$ cat src/rtl/cpu_pkg.sv
// Shared types for the hazard/forwarding controller:
// forwarding select encoding and the shadow-stage record.
package cpu_pkg;

    localparam int HZ_REG_W = 5;

    typedef enum logic [1:0] {
        FWD_NONE = 2'b00,
        FWD_WB   = 2'b01,
        FWD_MEM  = 2'b10
    } fwd_sel_e;

    typedef struct packed {
        logic                valid;
        logic [HZ_REG_W-1:0] rs1;
        logic [HZ_REG_W-1:0] rs2;
        logic                uses_rs1;
        logic                uses_rs2;
        logic [HZ_REG_W-1:0] rd;
        logic                reg_write;
        logic                mem_read;
        logic                multicycle;
    } hz_stage_t;

endpackage

$ cat src/rtl/hazard_fwd_sel.sv
// Forwarding select for one EX operand.
// Ports: src_i (EX source), MEM/WB writer flag + rd, sel_o.
module hazard_fwd_sel
    import cpu_pkg::*;
#(
    parameter int W = HZ_REG_W
) (
    input  logic [W-1:0] src_i,
    input  logic         mem_wr_i,
    input  logic [W-1:0] mem_rd_i,
    input  logic         wb_wr_i,
    input  logic [W-1:0] wb_rd_i,
    output fwd_sel_e     sel_o
);

    logic mem_hit;
    logic wb_hit;

    // x0 is never a writer; MEM is the younger result.
    assign mem_hit = mem_wr_i && (mem_rd_i != '0)
                     && (mem_rd_i == src_i);
    assign wb_hit  = wb_wr_i && (wb_rd_i != '0)
                     && (wb_rd_i == src_i);

    always_comb begin
        sel_o = FWD_NONE;
        if (mem_hit) begin
            sel_o = FWD_MEM;
        end else if (wb_hit) begin
            sel_o = FWD_WB;
        end
    end

endmodule

$ cat src/rtl/hazard_unit.sv
// Pipeline hazard and forwarding controller.
// Inputs: clk/rst, ID fields, branch_taken, ext_stall.
// Outputs: pc/if enables, flush/bubble/stall, EX fwd selects.
module hazard_unit
    import cpu_pkg::*;
#(
    parameter int REG_ADDR_W = 5,
    parameter int MC_LATENCY = 4
) (
    input  logic                  clk_i,
    input  logic                  rst_i,
    input  logic                  id_valid_i,
    input  logic [REG_ADDR_W-1:0] id_rs1_i,
    input  logic [REG_ADDR_W-1:0] id_rs2_i,
    input  logic                  id_uses_rs1_i,
    input  logic                  id_uses_rs2_i,
    input  logic [REG_ADDR_W-1:0] id_rd_i,
    input  logic                  id_reg_write_i,
    input  logic                  id_mem_read_i,
    input  logic                  id_multicycle_i,
    input  logic                  branch_taken_i,
    input  logic                  ext_stall_i,
    output logic                  pc_en_o,
    output logic                  if_en_o,
    output logic                  if_flush_o,
    output logic                  id_bubble_o,
    output logic                  ex_stall_o,
    output logic                  mem_bubble_o,
    output fwd_sel_e              fwd_a_o,
    output fwd_sel_e              fwd_b_o
);

    localparam int CNT_W = $clog2(MC_LATENCY + 1);
    localparam logic [CNT_W-1:0] MC_LOAD =
        CNT_W'(MC_LATENCY - 1);

    hz_stage_t        ex_q, ex_d;
    hz_stage_t        mem_q, mem_d;
    hz_stage_t        wb_q, wb_d;
    hz_stage_t        id_stage;
    logic [CNT_W-1:0] mc_cnt_q, mc_cnt_d;

    logic     mc_busy;
    logic     lu_hit1;
    logic     lu_hit2;
    logic     load_use;
    fwd_sel_e fwd_a;
    fwd_sel_e fwd_b;
    logic     unused_fields;

    always_comb begin
        id_stage            = '0;
        id_stage.valid      = id_valid_i;
        id_stage.rs1        = HZ_REG_W'(id_rs1_i);
        id_stage.rs2        = HZ_REG_W'(id_rs2_i);
        id_stage.uses_rs1   = id_uses_rs1_i;
        id_stage.uses_rs2   = id_uses_rs2_i;
        id_stage.rd         = HZ_REG_W'(id_rd_i);
        id_stage.reg_write  = id_reg_write_i;
        id_stage.mem_read   = id_mem_read_i;
        id_stage.multicycle = id_multicycle_i;
    end

    assign mc_busy  = (mc_cnt_q != '0);
    assign lu_hit1  = id_uses_rs1_i
                      && (id_stage.rs1 == ex_q.rd);
    assign lu_hit2  = id_uses_rs2_i
                      && (id_stage.rs2 == ex_q.rd);
    assign load_use = ex_q.valid && ex_q.mem_read
                      && (ex_q.rd != '0)
                      && (lu_hit1 || lu_hit2);

    always_comb begin
        pc_en_o      = 1'b1;
        if_en_o      = 1'b1;
        if_flush_o   = 1'b0;
        id_bubble_o  = 1'b0;
        ex_stall_o   = 1'b0;
        mem_bubble_o = 1'b0;
        ex_d         = ex_q;
        mem_d        = mem_q;
        wb_d         = wb_q;
        mc_cnt_d     = mc_cnt_q;
        if (rst_i) begin
            pc_en_o     = 1'b0;
            if_en_o     = 1'b0;
            if_flush_o  = 1'b1;
            id_bubble_o = 1'b1;
        end else if (ext_stall_i) begin
            // Whole pipe frozen: shadow and count hold.
            pc_en_o = 1'b0;
            if_en_o = 1'b0;
        end else if (mc_busy) begin
            pc_en_o      = 1'b0;
            if_en_o      = 1'b0;
            ex_stall_o   = 1'b1;
            mem_bubble_o = 1'b1;
            mem_d        = '0;
            wb_d         = mem_q;
            mc_cnt_d     = mc_cnt_q - CNT_W'(1);
        end else if (load_use) begin
            pc_en_o     = 1'b0;
            if_en_o     = 1'b0;
            id_bubble_o = 1'b1;
            ex_d        = '0;
            mem_d       = ex_q;
            wb_d        = mem_q;
        end else begin
            // Branch only acts when ID really advances.
            if_flush_o = branch_taken_i;
            ex_d       = id_stage;
            mem_d      = ex_q;
            wb_d       = mem_q;
            mc_cnt_d   = (id_valid_i && id_multicycle_i)
                         ? MC_LOAD : '0;
        end
    end

    always_ff @(posedge clk_i) begin
        if (rst_i) begin
            ex_q     <= '0;
            mem_q    <= '0;
            wb_q     <= '0;
            mc_cnt_q <= '0;
        end else begin
            ex_q     <= ex_d;
            mem_q    <= mem_d;
            wb_q     <= wb_d;
            mc_cnt_q <= mc_cnt_d;
        end
    end

    hazard_fwd_sel #(.W(HZ_REG_W)) u_fwd_a (
        .src_i    (ex_q.rs1),
        .mem_wr_i (mem_q.valid && mem_q.reg_write),
        .mem_rd_i (mem_q.rd),
        .wb_wr_i  (wb_q.valid && wb_q.reg_write),
        .wb_rd_i  (wb_q.rd),
        .sel_o    (fwd_a)
    );

    hazard_fwd_sel #(.W(HZ_REG_W)) u_fwd_b (
        .src_i    (ex_q.rs2),
        .mem_wr_i (mem_q.valid && mem_q.reg_write),
        .mem_rd_i (mem_q.rd),
        .wb_wr_i  (wb_q.valid && wb_q.reg_write),
        .wb_rd_i  (wb_q.rd),
        .sel_o    (fwd_b)
    );

    always_comb begin
        fwd_a_o = rst_i ? FWD_NONE : fwd_a;
        fwd_b_o = rst_i ? FWD_NONE : fwd_b;
    end

    // Stage fields kept for visibility but not decoded here.
    assign unused_fields = ^{ex_q, mem_q, wb_q};

endmodule

$ cat config.mk
export PLATFORM = ihp-sg13g2
export DESIGN_NAME = hazard_unit
export DESIGN_NICKNAME = d
export VERILOG_FILES = /design/src/rtl/cpu_pkg.sv /design/src/rtl/hazard_fwd_sel.sv /design/src/rtl/hazard_unit.sv
export SDC_FILE = /design/constraint.sdc
export NUM_CORES = 1
export LEC_CHECK = 0
export BUFFER_PORTS_ARGS = -buffer_cell sg13g2_buf_2
export CAP_MARGIN = 25
export CORE_MARGIN = 25
export CORE_UTILIZATION = 62
export CTS_CLUSTER_SIZE = 5
export DETAILED_ROUTE_END_ITERATION = 10
export HOLD_SLACK_MARGIN = 0.15
export MAX_ROUTING_LAYER = Metal4
export PLACE_DENSITY_LB_ADDON = 0.08
export SLEW_MARGIN = 20
export SYNTH_ARGS = -nofsm -noshare
export SYNTH_HDL_FRONTEND = slang
export SYNTH_SLANG_ARGS = --single-unit
$ cat constraint.sdc
create_clock -name clk_i -period 2.05 [get_ports clk_i]
set_clock_uncertainty 0.2 [all_clocks]
set_input_delay 0.41 -clock clk_i [delete_from_list [all_inputs] [get_ports clk_i]]
set_output_delay 0.41 -clock clk_i [all_outputs]
set_load 0.01 [all_outputs]
==> run metrics <==
Top FF cell, synth=dfrbpq_1; initial antenna violation count=0; Post-Synthesis Cells=246; Setup TNS=0 ps; hold endpoint=ex_q[10]$_SDFFE_PP0P_; fill count=274; unrepaired setup endpoints after global routing=no; routability cong.=0.618; Mapped Avg Cell Area=15.5 um2; via/cell ratio=5.41; slowest stage delay, CP=240 ps; initial core utilization=64.8%; CP Class=reg2out; Final Util=79.3%; WHS Path Cells=2; Die X=128 um; Synth top area share=45.0%; CP top delay family=compound AO/OA/AOI/OAI gates; flops & latches, synth=35; CTS Sinks=35; Synthesis Warnings=1; Sequential cell area=0.00171 mm2; final net count=362; H-Tree Depth=3; largest area contributor in the synthesized netlist=dfrbpq_1; I/O pin count=35; grt ovf=0; Critical Path Most Common Cell=o21ai_1; Crit path arrival time=1280 ps; gr usage total=8.85%; CP max stage cell=dfrbpq_1; FF-to-FF setup slack=530 ps; Max Cap Violations=0; CP max FO=5; worst slew pin tran=272 ps; most frequent cells after synthesis=dfrbpq_1 (35), a21oi_1 (26), nand2_1 (26); hold_ws=148 ps; critical-path cell list=xor2_1 -> nor4_2 -> a22oi_1 -> o21ai_1 -> o21ai_1 -> buf_2; Tapcell Cnt=0; WP buf/inv=1; area of the core=0.00588 mm2; Port Buffer Count=34; Die Ht=128 um; layout cell share with drive strength beyond 1=13.8%; Seq pwr share=67.0%; design area=0.00466 mm2; antenna viol nets, final=0; Post-CTS Setup Repair Bufs=0; cts repair resizes=0; achievable frequency=530 MHz; worst min-delay path class=reg2reg; CTS max path bufs=2; Starting DRT DRC Count=92; Die Area=0.0165 mm2; Distinct cells, synth=28; via count=1838; clock power share=22.0%; PnR Total Power=1.47 mW; CP endpoint kind=output pin; Num CTS Buffers=9; sequential share of the synthesized area=45.0%; top post-synthesis cells by area=dfrbpq_1 (45%), xor2_1 (7.6%), a21oi_1 (6.2%); Site Rows=20; worst skew pair latency=220 ps; RR Startpoint=mc_cnt_q[0]$_SDFFE_PP0P_; hpwl dp=5540 um; n_diodes=0; Psw=0.261 mW; final setup violation count=0; vias in the first global route=1944; Pint=1.21 mW; largest net degree at the start of global routing=9; Final period util=92.0%; mapped cell area=0.00381 mm2; TritonRoute pass-1 iters=4; final wirelength=7050 um; Comb pwr share=11.0%; critical path required time=1440 ps; Placed Area=0.00434 mm2; switching portion of total power=17.8%; max-fanout violation count=0; DRC=0; status=completed; Fin. Hold Viols=0; area growth from synthesis to layout=22.3%; top-count cell post-synth=dfrbpq_1; Lkg Pwr=98.2 nW; PwrDens=315 mW/mm2; reg2reg path depth=7; Clock transition at path regs=40 ps; Multi-input gate area=0.00189 mm2; relative slew slack=89.1%; first-pass GRT wire length=11600 um; Avg WL per Cell=20.7 um; r2r endpoint=ex_q[2]$_SDFFE_PP0P_; CTS tree=done; critical path launch point type=register; root buf cell=buf_4; HP Start=ex_q[10]$_SDFFE_PP0P_; post-layout min period=1890 ps; Peak supply drop=2.94 mV; Final Max Slew Viols=0
registers in the layout, summed over array words and instances, names as in the netlist:
signal and flops:
wb_q 7, mc_cnt_q 3, ex_q 18, mem_q 7
routing by layer:
layer / global-route usage, % / wire (um) / vias up
Metal5: - / 0 / -
Metal4: 0 / 183 / 0
Metal3: 9.27 / 2860 / 36
Metal2: 17.2 / 4010 / 794
Metal1: - / - / 1008
worst min-delay path: cells and delay by family, from the launching register on:
family	cells	cell delay, ps
flops	1	210
compound gates	1	60
simple gates	1	50
area by class of cell:
class / count / share of cell area (%)
Timing Repair Buffer: 65 / 13.4
Multi-Input combinational cell: 188 / 40.6
Clock buffer: 9 / 2.80
Sequential cell: 35 / 36.8
Inverter: 3 / 0.350
Clock inverter: 5 / 0.584
Tie cell: 35 / 5.45
worst max-delay path by stage:
stage / depth (start not counted) / slack (ps) / end / startpoint
detailed placement: 7 / 170 / if_flush_o / id_rs1_i[1]
finish: 6 / 160 / if_flush_o / ex_q[4]$_SDFFE_PP0P_
CTS: 6 / 120 / if_flush_o / ex_q[4]$_SDFFE_PP0P_
floorplan: 7 / 290 / pc_en_o / id_rs2_i[4]
global placement: 7 / 160 / if_flush_o / id_rs1_i[1]
global route: 6 / 8 / pc_en_o / ex_q[4]$_SDFFE_PP0P_
power groups by stage:
stage	clock (mW)	sequential (mW)	combinational [mW]
5_1_grt	0.361	0.986	0.181
6_report	0.324	0.983	0.162
2_1_floorplan	0	0.986	0.112
4_1_cts	0.335	0.983	0.160
3_5_place_dp	0	0.994	0.152
3_3_place_gp	0	0.994	0.150
through the flow:
stage,setup slack (ps),cells
floorplan,294,280
global placement,163,316
detailed placement,166,316
CTS,119,340
global route,7.55,340
finish,164,340
cells by family after synthesis:
family	after synthesis	synth area share [%]
simple gates	100	23.7
compound gates	58	14.6
flops	35	45.0
xor+xnor	30	11.4
buf+inv	22	5.10
other cells	1	0.191
cells in the final DEF, fill, tap and decap left out, types with 2 or more instances in the layout:
master | netlist | final
xnor2_1 | 10 | 10
buf_2 | 5 | 34
buf_4 | 2 | 9
o21ai_1 | 21 | 21
nand2_1 | 26 | 26
buf_1 | 11 | 21
and2_1 | 22 | 22
tiehi | 1 | 35
nor2_1 | 8 | 8
a22oi_1 | 8 | 8
nand3_1 | 5 | 5
nand2b_1 | 12 | 12
a21oi_1 | 26 | 26
inv_1 | 3 | 8
nor4_2 | 2 | 2
xor2_1 | 20 | 20
dlygate4sd3_1 | 0 | 10
nor2b_1 | 9 | 9
nor3_1 | 5 | 5
dfrbpq_1 | 35 | 35
a221oi_1 | 2 | 2
nor4_1 | 6 | 6
what timing repair did:
action | 4_1_cts | 5_1_grt
hold buffers | 10 | 0
endpoints found under the setup margin | 0 | 3
endpoints found under the hold margin | 8 | 0
Power figures use the tool's default switching activity.
